===== config.mk =====
export PLATFORM = asap7
export DESIGN_NAME = arm_flag_branch_unit
export DESIGN_NICKNAME = d
export VERILOG_FILES = /design/src/rtl/arm_flag_branch_unit.sv
export SDC_FILE = /design/constraint.sdc
export NUM_CORES = 1
export LEC_CHECK = 0
export BUFFER_PORTS_ARGS = -buffer_cell BUFx2_ASAP7_75t_R
export CAP_MARGIN = 15
export CORE_MARGIN = 1
export CORE_UTILIZATION = 49
export CORNER = TC
export CTS_CLUSTER_DIAMETER = 25
export CTS_CLUSTER_SIZE = 16
export DETAILED_ROUTE_END_ITERATION = 10
export PLACE_DENSITY_LB_ADDON = 0.25
export SYNTH_ARGS = -nofsm -noshare
export SYNTH_HDL_FRONTEND = slang
export SYNTH_SLANG_ARGS = --single-unit

===== constraint.sdc =====
# times in ps, capacitances in fF
create_clock -name clk -period 950 [get_ports clk]
set_input_delay 47.5 -clock clk [delete_from_list [all_inputs] [get_ports clk]]
set_output_delay 47.5 -clock clk [all_outputs]
set_load 2 [all_outputs]

===== src/rtl/arm_flag_branch_unit.sv =====
// Purpose: NZCV flag register fed by the ALU plus a LEGv8 branch evaluator (B.cond, CBZ, CBNZ, B).
// Latency: outcome is registered; it appears on out_* one cycle after the request is accepted.
// Backpressure: single-entry output slot, br_ready = !out_valid || out_ready; flag writes never stall.
//
// Ports:
//   clk, reset                 rising-edge clock, synchronous active-high reset
//   alu_valid/alu_set_flags    a flag write happens when both are high
//   alu_result/zero/overflow/carryout   ALU outputs; alu_result[63] supplies N
//   br_valid/br_ready          branch request handshake
//   br_type/br_cond/br_operand/br_tag   request payload
//   out_valid/out_ready        outcome handshake; out_taken/out_tag are the outcome payload
//   flags                      architectural NZCV (bit3 = N, bit0 = V)
//   br_count/taken_count       wrapping statistics counters
module arm_flag_branch_unit #(
    parameter int TAG_W   = 4,
    parameter bit FORWARD = 1'b1,
    parameter int CNT_W   = 32
) (
    input  logic             clk,
    input  logic             reset,
    input  logic             alu_valid,
    input  logic             alu_set_flags,
    input  logic [63:0]      alu_result,
    input  logic             alu_zero,
    input  logic             alu_overflow,
    input  logic             alu_carryout,
    input  logic             br_valid,
    output logic             br_ready,
    input  logic [1:0]       br_type,
    input  logic [3:0]       br_cond,
    input  logic [63:0]      br_operand,
    input  logic [TAG_W-1:0] br_tag,
    output logic             out_valid,
    input  logic             out_ready,
    output logic             out_taken,
    output logic [TAG_W-1:0] out_tag,
    output logic [3:0]       flags,
    output logic [CNT_W-1:0] br_count,
    output logic [CNT_W-1:0] taken_count
);

    localparam logic [1:0] BT_COND = 2'b00;
    localparam logic [1:0] BT_CBZ  = 2'b01;
    localparam logic [1:0] BT_CBNZ = 2'b10;
    localparam logic [1:0] BT_B    = 2'b11;

    logic       flag_wr;
    logic [3:0] flags_new;
    logic [3:0] eval_flags;
    logic       accept;
    logic       cond_true;
    logic       br_taken;
    logic       f_n, f_z, f_c, f_v;

    // Only the sign bit of the ALU result feeds the flags; the rest is
    // reduced into a deliberately unused net.
    logic unused_result_bits;
    assign unused_result_bits = ^alu_result[62:0];

    assign flag_wr   = alu_valid && alu_set_flags;
    assign flags_new = {alu_result[63], alu_zero, alu_carryout, alu_overflow};

    // With forwarding, a branch accepted alongside a flag write sees the
    // flags that instruction is producing rather than the stale register.
    assign eval_flags = (FORWARD && flag_wr) ? flags_new : flags;
    assign f_n = eval_flags[3];
    assign f_z = eval_flags[2];
    assign f_c = eval_flags[1];
    assign f_v = eval_flags[0];

    assign br_ready = !out_valid || out_ready;
    assign accept   = br_valid && br_ready;

    always_comb begin
        cond_true = 1'b0;
        case (br_cond)
            4'd0:    cond_true = f_z;
            4'd1:    cond_true = !f_z;
            4'd2:    cond_true = f_c;
            4'd3:    cond_true = !f_c;
            4'd4:    cond_true = f_n;
            4'd5:    cond_true = !f_n;
            4'd6:    cond_true = f_v;
            4'd7:    cond_true = !f_v;
            4'd8:    cond_true = f_c && !f_z;
            4'd9:    cond_true = !(f_c && !f_z);
            4'd10:   cond_true = (f_n == f_v);
            4'd11:   cond_true = (f_n != f_v);
            4'd12:   cond_true = !f_z && (f_n == f_v);
            4'd13:   cond_true = !(!f_z && (f_n == f_v));
            default: cond_true = 1'b1;  // AL and NV both execute
        endcase
    end

    // CBZ/CBNZ look only at the register operand, never at the flags.
    always_comb begin
        br_taken = 1'b0;
        case (br_type)
            BT_COND: br_taken = cond_true;
            BT_CBZ:  br_taken = (br_operand == 64'd0);
            BT_CBNZ: br_taken = (br_operand != 64'd0);
            BT_B:    br_taken = 1'b1;
            default: br_taken = 1'b0;
        endcase
    end

    always_ff @(posedge clk) begin
        if (reset) begin
            flags       <= 4'b0000;
            out_valid   <= 1'b0;
            out_taken   <= 1'b0;
            out_tag     <= '0;
            br_count    <= '0;
            taken_count <= '0;
        end else begin
            if (flag_wr) begin
                flags <= flags_new;
            end
            if (accept) begin
                out_valid   <= 1'b1;
                out_taken   <= br_taken;
                out_tag     <= br_tag;
                br_count    <= br_count + CNT_W'(1);
                taken_count <= taken_count + CNT_W'(br_taken);
            end else if (out_ready) begin
                out_valid <= 1'b0;
            end
        end
    end

endmodule


### Word-level counts from Yosys, hierarchy flattened

Cells that the tools add are included.

| word-level totals | value |
|---|---|
| register bits | 74 |
| bits in latches | 0 |
| bits in writable memories | 0 |
| memory bits (read-only) | 0 |
| input port bits | 147 |
| output and inout port bits | 75 |
| word-level logic and storage cells | 48 |
| memories kept | 0 |

| operators by class | value |
|---|---|
| $add $sub $neg | 2 |
| multipliers | 0 |
| div/mod/pow operators | 0 |
| order comparisons | 0 |
| eq/ne operators | 18 |
| shift-type cells | 0 |
| multiplexer cells | 5 |
| bitwise logic cells | 0 |
| reduce and logical (&&, ||, !) cells | 17 |

Operator list:

| cell | number |
|---|---|
| $logic_not 64->1 | 1 |
| $reduce_bool 64->1 | 1 |
| $add 32x1->32 | 1 |
| $add 32x1->32 const B | 1 |
| $eq 4x4->1 const B | 6 |
| $eq 4x3->1 const B | 4 |
| $pmux 1 s14 | 1 |
| $eq 4x2->1 const B | 2 |
| $logic_not 1->1 | 7 |
| $eq 2x2->1 const B | 2 |
| $eq 4x1->1 const B | 1 |
| $logic_and 1x1->1 | 4 |
| $logic_not 4->1 | 1 |
| $mux 4 | 1 |
| $pmux 1 s4 | 1 |
| $eq 2x1->1 const B | 1 |
| $logic_not 2->1 | 1 |
| $mux 1 | 2 |
| $reduce_bool 2->1 | 1 |
| $eq 1x1->1 | 1 |
| $logic_or 1x1->1 | 1 |
| $ne 1x1->1 | 1 |

### Depth between registers and ports, before layout

Gate-level depths: netlist of run 1.

| logic depth | value |
|---|---|
| word-level depth | 8 |
| mapped depth | 10 |
| depth with buffers taken out | 8 |

### Least setup slack after synthesis of run 1

Ideal clock, no wire load.

| path | value |
|---|---|
| kind | register to register |
| start | reg br_count[2] |
| end | reg br_count[31] |
| library setup time | 14.8 ps |
| data arrival time | 430.1 ps |
| required time | 935.2 ps |
| path slack | 505.1 ps |
| cell stages (with the launch flop) | 10 |
| path buffers | 1 |
| period minus slack after synthesis | 444.9 ps |
| cell sequence | DFFHQNx1 -> OR3x1 -> OR4x1 -> BUFx3 -> OR3x2 -> OR5x1 -> OR5x1 -> OR5x1 -> XNOR2x1 -> AND2x4 |

| on the way | value |
|---|---|
| longest elaborated chain between the ends | 1 |

RTL lines:

| what | RTL line | RTL |
|---|---|---|
| start, declared | 38 | `output logic [CNT_W-1:0] br_count,` |
| start signal, assigned | 123 | `br_count <= br_count + CNT_W'(1);` |
| $add 32x1->32 | 123 |  |

No other way between the ends.
A chain may end at the register's enable or synchronous reset.

### Final worst setup path of run 1

Ends and elaborated chain as after synthesis.

==> results of run 1 <==
## synth_stat cells
cell type and number:
XOR2x2 3, BUFx3 1, OAI21x1 13, AOI211x1 1
AND4x1 3, OA31x2 2, AO32x1 1, AOI21x1 7
NAND3x1 1, NOR3x1 4, NAND2x1 15, XNOR2x1 1
INVx1 87, OR2x2 22, AO21x1 22, OR5x1 18
OA33x2 1, OA21x2 7, AND5x1 8, OR3x2 1
AND2x2 21, DFFHQNx1 74, OR3x1 34, OR4x1 33
NOR2x1 33, AND3x1 41, OA211x2 7, AO221x1 1
XNOR2x2 15, AND2x4 1, AO31x2 6, BUFx2 20
AOI22x1 1
## registers in the layout, summed over array words and instances, names as in the netlist
name         count
br_count        32
flags            4
out_tag          4
out_taken        1
out_valid        1
taken_count     32
## cell type report
| type | instances | area share |
|---|---|---|
| repair buffers | 158 | 0.1539 |
| clock buffers | 14 | 0.02299 |
| multi-input cells | 323 | 0.4502 |
| inverters | 87 | 0.05104 |
| clock inverters | 2 | 0.002338 |
| well taps | 80 | 0.03117 |
| flip-flops and latches | 74 | 0.2883 |
## critical path, delay by kind of cell, from the launching register on
family / cells / cell delay (ps)
DFF: 1 / 64
xor gates and xnor gates: 1 / 26
and+or+nand+nor: 7 / 382
## power by group through the flow
| stage | Clock [W] | Combinational (W) | Sequential, W |
|---|---|---|---|
| after floorplan | 0 | 0.0000147 | 0.0000978 |
| after global placement | 0 | 0.0000224 | 0.0000983 |
| after detailed placement | 0 | 0.0000227 | 0.0000983 |
| after CTS | 0.0000678 | 0.0000228 | 0.0000944 |
| after global routing | 0.0000714 | 0.0000238 | 0.0000944 |
| final | 0.0000671 | 0.0000228 | 0.0000944 |
## metrics by stage
step	std cells	hold WS, ps	util
CTS	738	4.597	0.6260
global placement	722	56.60	0.6101
floorplan	505	52.63	-
detailed placement	722	56.87	0.6101
finish	738	6.154	0.6260
global route	738	1.563	0.6260
## cell families after synthesis
family | count (synthesis) | share of synthesized area
flip-flops | 74 | 0.3559
XOR/XNOR | 19 | 0.05051
AND/OR/NAND/NOR | 235 | 0.3675
buffers and inverters | 108 | 0.08826
AO/OA/AOI/OAI | 69 | 0.1378
## layer usage
layer / wire [um] / track usage / up-vias / part of all wire
M1: - / - / 2029 / -
M2: 518 / 0.2095 / 2575 / 0.38
M3: 612 / 0.1723 / 329 / 0.45
M4: 108 / 0.02554 / 135 / 0.080
M5: 109 / 0.05685 / 0 / 0.081
M6: 0 / 0 / 0 / 0
M7: 0 / 0 / - / 0
## how the worst min path moves through the flow
stage                start          end  slack [ps]  cells past startpoint
3_3_place_gp   br_count[8]  br_count[8]          57                      1
5_1_grt           br_valid    out_valid           2                      3
4_1_cts           br_valid    out_valid           5                      3
2_1_floorplan     br_valid    out_valid          53                      2
3_5_place_dp   br_count[8]  br_count[8]          57                      1
6_report          br_valid    out_valid           6                      3
==> results_dict.tcl, run 1 <==
set metrics [dict create \
    yosys_register_bits 74 \
    overflow 0 \
    wirelength_um 1348 \
    r2r_slack_ps 468 \
    fin_crit_ps 481.6 \
    synth_area_leader_cell "DFFHQNx1" \
    ctsHoldBuffers 0 \
    power.share.switching 0.2477 \
    hpwl_um 1047 \
    crit_fanout 9 \
    crit_top_cell "OR5x1" \
    synth_cells 505 \
    finClkSkew_ps 4.127 \
    clk_pin_slew_ps 24 \
    drtPass1Iterations 3 \
    wl_per_cell_um 1.827 \
    drive_gt1_frac 0.3967 \
    r2r_start "br_count[2]" \
    grt_setup_unrepaired "no" \
    clockBufferDepth 2 \
    sequentialPowerShare 0.512 \
    vdd_ir_drop_max_uv 1869 \
    synth_nets 652 \
    finalPower_w 0.0001843 \
    startpoint "br_count[2]" \
    synth.area.top_cells "DFFHQNx1 36%, INVx1 6.3%, AND3x1 5.9%" \
    ys_seq_area_frac 0.3559 \
    critical_path.cell_chain "OR3x1 > OR4x1 > OR3x2 > OR5x1 > OR5x1 > OR5x1 > XNOR2x1 > AND2x4" \
    reg2reg_depth 8 \
    setup.worst_path.end "br_count[31]" \
    postCtsSetupRepairBufs 0 \
    synth_cell_types 33 \
    post_cts_resized 0 \
    antennaDiodeCount 0 \
    nFillCells 679 \
    pre_cts_ws_ps 464.6 \
    nets 800 \
    cp_data_required_time_ps 1008 \
    maxCapViolCount 0 \
    drt_iter0_markers 93 \
    h-tree-depth 3 \
    clkLatencyLatePin_ps 63 \
    worst_slack_ps 468.4 \
    final_cell_area_um2 74.84 \
    cp-end-kind "flip-flop" \
    vias 5068 \
    worstPathArrival_ps 539 \
    power_density_nw_per_um2 2462 \
    grt_pass1_vias 4891 \
    pin_count 222 \
    drc 0 \
    syn_avg_cell_area_um2 0.1200 \
    synth_area_um2 60.62 \
    cts_tree "done" \
    rr_endpoint "br_count[31]" \
    cts_buffers 9 \
    die_w_um 13.12 \
    synth-warning-count 1 \
    root_buffer "BUFx4" \
    relSlewSlack 0.2400 \
    start_util 0.5071 \
    power_frac_clock 0.364 \
    final_common_cell "BUFx2" \
    slowest_delay_ps 68 \
    fin_crit_sh 0.5069 \
    cp-start-kind "flip-flop" \
    portBuffers 158 \
    switchingPower_w 0.00004564 \
    multi_input_area_um2 33.69 \
    status "finished, final reports clean" \
    power.leakage_nw 68.83 \
    critical_path.slowest_cell "OR5x1" \
    gp_congestion 0.5796 \
    die_h_um 13.12 \
    area_delta_synth_final_pct 23.45 \
    critPathKind "flip-flop to flip-flop" \
    fmax_ghz 2.077 \
    die_area_um2 172.2 \
    num_rows 40 \
    cell_internal_pwr_w 0.0001385 \
    grt_pass1_wl_um 2202 \
    setup_viol 0 \
    antenna_left 0 \
    final-hold-violation-count 0 \
    seq_area_um2 21.58 \
    fin_tns_setup_ps 0 \
    core_area_um2 119.6 \
    min_path_type "input port to flip-flop" \
    report.final.slew_viol_count 0 \
    yosysTopAreaCellShare 0.3559 \
    pwr-share-comb 0.124 \
    grt_max_degree 64 \
    dpl-instance-area_um2 72.94 \
    cts.sinks 74 \
    track_usage 0.09415 \
    viasPerCell 6.867 \
    mostFrequentLayoutCells "159 x BUFx2, 86 x INVx1, 74 x DFFHQNx1" \
    tightest_slew_ps 243.2 \
]
No activity file was read; power rests on OpenSTA's default activity.
==> run 2: changes to the inputs <==
--- a/config.mk
+++ b/config.mk
@@ -8,7 +8,7 @@
 export BUFFER_PORTS_ARGS = -buffer_cell BUFx2_ASAP7_75t_R
 export CAP_MARGIN = 15
 export CORE_MARGIN = 1
-export CORE_UTILIZATION = 49
+export CORE_UTILIZATION = 44
 export CORNER = TC
 export CTS_CLUSTER_DIAMETER = 25
 export CTS_CLUSTER_SIZE = 16
==> constraint.sdc (replaced) <==
# times in ps, capacitances in fF
create_clock -name clk -period 426 [get_ports clk]
set_input_delay 21.3 -clock clk [delete_from_list [all_inputs] [get_ports clk]]
set_output_delay 21.3 -clock clk [all_outputs]
set_load 2 [all_outputs]
==> results_dict.tcl, run 2 (synthesis gave the netlist of run 1 again) <==
set metrics [dict create \
    grt_setup_unrepaired "no" \
    grt_pass1_wl_um 2223 \
    area_delta_synth_final_pct 25.93 \
    reg2reg_depth 8 \
    fin_crit_sh 0.9479 \
    startpoint "br_count[2]" \
    portBuffers 158 \
    pin_count 222 \
    multi_input_area_um2 33.69 \
    post_cts_resized 0 \
    antenna_left 0 \
    clockBufferDepth 2 \
    viasPerCell 6.760 \
    crit_fanout 5 \
    cp-end-kind "flip-flop" \
    vdd_ir_drop_max_uv 1771 \
    grt_max_degree 41 \
    hpwl_um 1052 \
    setup.worst_path.end "br_count[31]" \
    vias 5131 \
    seq_area_um2 21.58 \
    wl_per_cell_um 1.794 \
    power_density_nw_per_um2 5433 \
    wl_m2_um 517 \
    relSlewSlack 0.5058 \
    status "finished, final reports clean" \
    report.final.slew_viol_count 0 \
    final_common_cell "BUFx2" \
    finalPower_w 0.0004148 \
    cts_tree "done" \
    wirelength_um 1362 \
    cts.sinks 74 \
    min_path_type "input port to flip-flop" \
    root_buffer "BUFx4" \
    critPathKind "flip-flop to flip-flop" \
    drc 0 \
    cp_data_required_time_ps 478 \
    nFillCells 739 \
    drt_iter0_markers 77 \
    antennaDiodeCount 0 \
    wl_m4_um 117 \
    rr_endpoint "br_count[31]" \
    clkLatencyLatePin_ps 64 \
    finClkSkew_ps 4.218 \
    nets 815 \
    track_usage 0.08788 \
    core_area_um2 135.4 \
    worstPathArrival_ps 456 \
    worst_slack_ps 22.19 \
    num_rows 43 \
    fmax_ghz 2.476 \
    fin_tns_setup_ps 0 \
    fin_crit_ps 403.8 \
    ctsHoldBuffers 5 \
    r2r_start "br_count[2]" \
    mostFrequentLayoutCells "165 x BUFx2, 86 x INVx1, 74 x DFFHQNx1" \
    h-tree-depth 3 \
    clk_pin_slew_ps 24 \
    die_h_um 13.74 \
    die_w_um 13.74 \
    cp-start-kind "flip-flop" \
    final-hold-violation-count 0 \
    tightest_slew_ps 158.1 \
    power.leakage_nw 71.20 \
    die_area_um2 188.7 \
    r2r_slack_ps 22 \
    setup_viol 0 \
    start_util 0.4477 \
    grt_pass1_vias 5082 \
    overflow 0 \
    dr_wl_m3_um 619 \
    cts_buffers 9 \
    drtPass1Iterations 4 \
    drive_gt1_frac 0.4101 \
    reg.largest.list "br_count (32), taken_count (32)" \
    gp_congestion 0.5682 \
    pre_cts_ws_ps 24.67 \
    postCtsSetupRepairBufs 0 \
    maxCapViolCount 0 \
]
## run 2: layout make-up
type	count	area share
multi-input cells	323	0.4414
inverters	87	0.05004
well taps	86	0.03285
clock inverters	3	0.002865
flip-flops and latches	74	0.2827
clock buffers	13	0.02235
repair buffers	173	0.1679
## run 2: stage by stage
stage	hold slack [ps]	area (um2)	utilization	std cells
2_1_floorplan	26.43	60.62	-	505
3_3_place_gp	48.66	74.05	0.5468	738
3_5_place_dp	49.99	74.05	0.5468	738
4_1_cts	0.9685	76.34	0.5637	759
5_1_grt	0.07669	76.34	0.5637	759
6_report	3.104	76.34	0.5637	759
## run 2: worst max-delay path, cell delays in order, from the launching register on
cell and delay [ps]:
DFFHQNx1 63, OR3x1 43, OR4x1 46, OR3x2 38
OR5x1 51, OR5x1 56, OR5x1 56, XNOR2x1 17
AND2x4 21
## run 2: layer usage
layer,track usage,share of wire,vias to the layer above
M3,0.1694,0.45,331
M4,0.02560,0.086,119
M5,0.05149,0.078,0
M6,0,0,0
M7,0,0,-
M2,0.1857,0.38,2621
M1,-,-,2060
## run 2: how the worst min path moves through the flow
stage / start / endpoint / depth (start not counted)
floorplan: br_valid / out_valid / 2
global placement: br_valid / out_valid / 3
detailed placement: br_valid / out_valid / 3
CTS: alu_zero / flags[2] / 4
global route: out_ready / out_valid / 4
finish: alu_zero / flags[2] / 4
## run 2: report_power, final
part / total (W) / internal, W / switching [W] / leakage [nW]
clock network: 0.000152 / 0.0000784 / 0.0000738 / 2.46
registers: 0.000210 / 0.000208 / 0.00000252 / 16.3
logic: 0.0000522 / 0.0000263 / 0.0000258 / 52.5
==> run 3: changes to the inputs <==
--- a/config.mk
+++ b/config.mk
@@ -8,8 +8,9 @@
 export BUFFER_PORTS_ARGS = -buffer_cell BUFx2_ASAP7_75t_R
 export CAP_MARGIN = 15
 export CORE_MARGIN = 1
-export CORE_UTILIZATION = 44
+export CORE_UTILIZATION = 45
 export CORNER = TC
+export CTS_BUF_LIST = BUFx2_ASAP7_75t_R BUFx4_ASAP7_75t_R BUFx8_ASAP7_75t_R
 export CTS_CLUSTER_DIAMETER = 25
 export CTS_CLUSTER_SIZE = 16
 export DETAILED_ROUTE_END_ITERATION = 10
==> results_dict.tcl, run 3 (synthesis gave the netlist of run 1 again) <==
set metrics [dict create \
    wirelength_um 1389 \
    critical_path.slowest_cell "DFFHQNx1" \
    start_util 0.4626 \
    relSlewSlack 0.5882 \
    drtPass1Iterations 3 \
    grt_setup_unrepaired "no" \
    worstPathArrival_ps 458 \
    drive_gt1_frac 0.4119 \
    fin_crit_ps 404.2 \
    crit_fanout 5 \
    vdd_ir_drop_max_uv 1768 \
    grt_pass1_wl_um 2209 \
    nets 817 \
    h-tree-depth 3 \
    final-hold-violation-count 0 \
    min_path_type "input port to flip-flop" \
    critPathBufInv 0 \
    clkLatencyLatePin_ps 65 \
    core_area_um2 131.0 \
    mostFrequentLayoutCells "166 x BUFx2, 86 x INVx1, 74 x DFFHQNx1" \
    cts_buffers 9 \
    portBuffers 158 \
    maxCapViolCount 0 \
    final_common_cell "BUFx2" \
    finalPower_w 0.0003974 \
    status "finished, final reports clean" \
    sequentialPowerShare 0.529 \
    root_buffer "BUFx4" \
    pre_cts_ws_ps 22.21 \
    wl_per_cell_um 1.830 \
    crit_top_cell "OR5x1" \
    power_density_nw_per_um2 5218 \
    dr_wl_m3_um 648 \
    grt_pass1_vias 5054 \
    cp_data_required_time_ps 480 \
    pin_count 222 \
    area_delta_synth_final_pct 25.61 \
    post_cts_resized 0 \
    cp-end-kind "flip-flop" \
    die_area_um2 185.1 \
    grt_max_degree 36 \
    power_frac_clock 0.338 \
    vias 5177 \
    hold_slack_ps 7.792 \
    critical_path.top_delay_family "simple AND/OR/NAND/NOR gates" \
    setup_viol 0 \
    cp-start-kind "flip-flop" \
    hpwl_um 1067 \
    critPathKind "flip-flop to flip-flop" \
    switchingPower_w 0.0001031 \
    worst_slack_ps 21.85 \
    cts_tree "done" \
    viasPerCell 6.821 \
    drt_iter0_markers 109 \
    critical_path.cell_chain "OR3x1 > OR4x1 > OR3x2 > OR5x1 > OR5x1 > OR5x1 > XNOR2x1 > AND2x4" \
    antennaDiodeCount 0 \
    wl_m2_um 478 \
    postCtsSetupRepairBufs 0 \
    power.share.switching 0.2595 \
    highest_layer "M5" \
    clk_pin_slew_ps 23 \
    fmax_ghz 2.474 \
    report.final.slew_viol_count 0 \
    gp_congestion 0.5930 \
    cts.sinks 74 \
    fin_crit_sh 0.9487 \
    overflow 0 \
    die_h_um 13.61 \
    wl_m4_um 148 \
    tightest_slew_ps 131.8 \
    power.leakage_nw 70.82 \
    reg.largest.list "br_count (32), taken_count (32)" \
    antenna_left 0 \
    num_rows 42 \
    slowest_delay_ps 62 \
    pwr-share-comb 0.132 \
    cell_internal_pwr_w 0.0002942 \
    finClkSkew_ps 4.492 \
    track_usage 0.09239 \
    drc 0 \
    clockBufferDepth 2 \
    die_w_um 13.61 \
]
-- run 3: changes by cell type in the layout (fill, tap and decap cells not counted), sizes merged --
cell,before,now
BUF,186,187
INV,90,91
-- run 3: final cells by class --
cell class                 instances  area (um2)
timing repair buffer             175       12.96
multi-input combinational        323       33.69
inverter                          87       3.820
sequential                        74       21.58
clock buffer                      12       1.341
tap                               84       2.449
fill                             746       54.89
clock inverter                     4      0.3062
-- run 3: power by group through the flow --
stage	registers (W)	clock network, W	logic, W
after CTS	0.000210	0.000136	0.0000525
after detailed placement	0.000219	0	0.0000514
after global routing	0.000211	0.000144	0.0000552
after global placement	0.000219	0	0.0000509
after floorplan	0.000218	0	0.0000327
final	0.000210	0.000134	0.0000525
-- run 3: tightest hold or removal path, cell delays in order --
cell	delay [ps]
BUFx2	19
NAND2x1	18
AOI21x1	19
NOR2x1	10
-- run 3: path summary, 6_finish.rpt --
path                               startpoint            to  slack [ps]  depth (start not counted)
worst min register to register    br_count[8]   br_count[8]          56                          1
worst min-delay path            alu_set_flags      flags[1]           8                          4
worst max register to register    br_count[2]  br_count[31]          22                          8
worst max-delay path              br_count[2]  br_count[31]          22                          8
-- run 3: what timing repair did --
action / 4_1_cts / 5_1_grt
endpoints found under the setup margin: 0 / 0
hold endpoints to repair: 3 / 1
hold buffers: 6 / 1
-- run 3: layer usage --
metal / vias to the layer above / GRT usage
M1: 2063 / -
M2: 2633 / 0.1884
M3: 355 / 0.1795
M4: 126 / 0.04636
M5: 0 / 0.03973
M6: 0 / 0
M7: - / 0
-- run 3: through the flow --
| stage | area, um2 | utilization | instances | setup TNS [ps] |
|---|---|---|---|---|
| finish | 76.15 | 0.5811 | 759 | 0 |
| global route | 76.15 | 0.5811 | 759 | 0 |
| CTS | 76.08 | 0.5806 | 758 | 0 |
| detailed placement | 73.99 | 0.5646 | 736 | 0 |
| global placement | 73.99 | 0.5646 | 736 | 0 |
| floorplan | 60.62 | - | 505 | -10.36 |
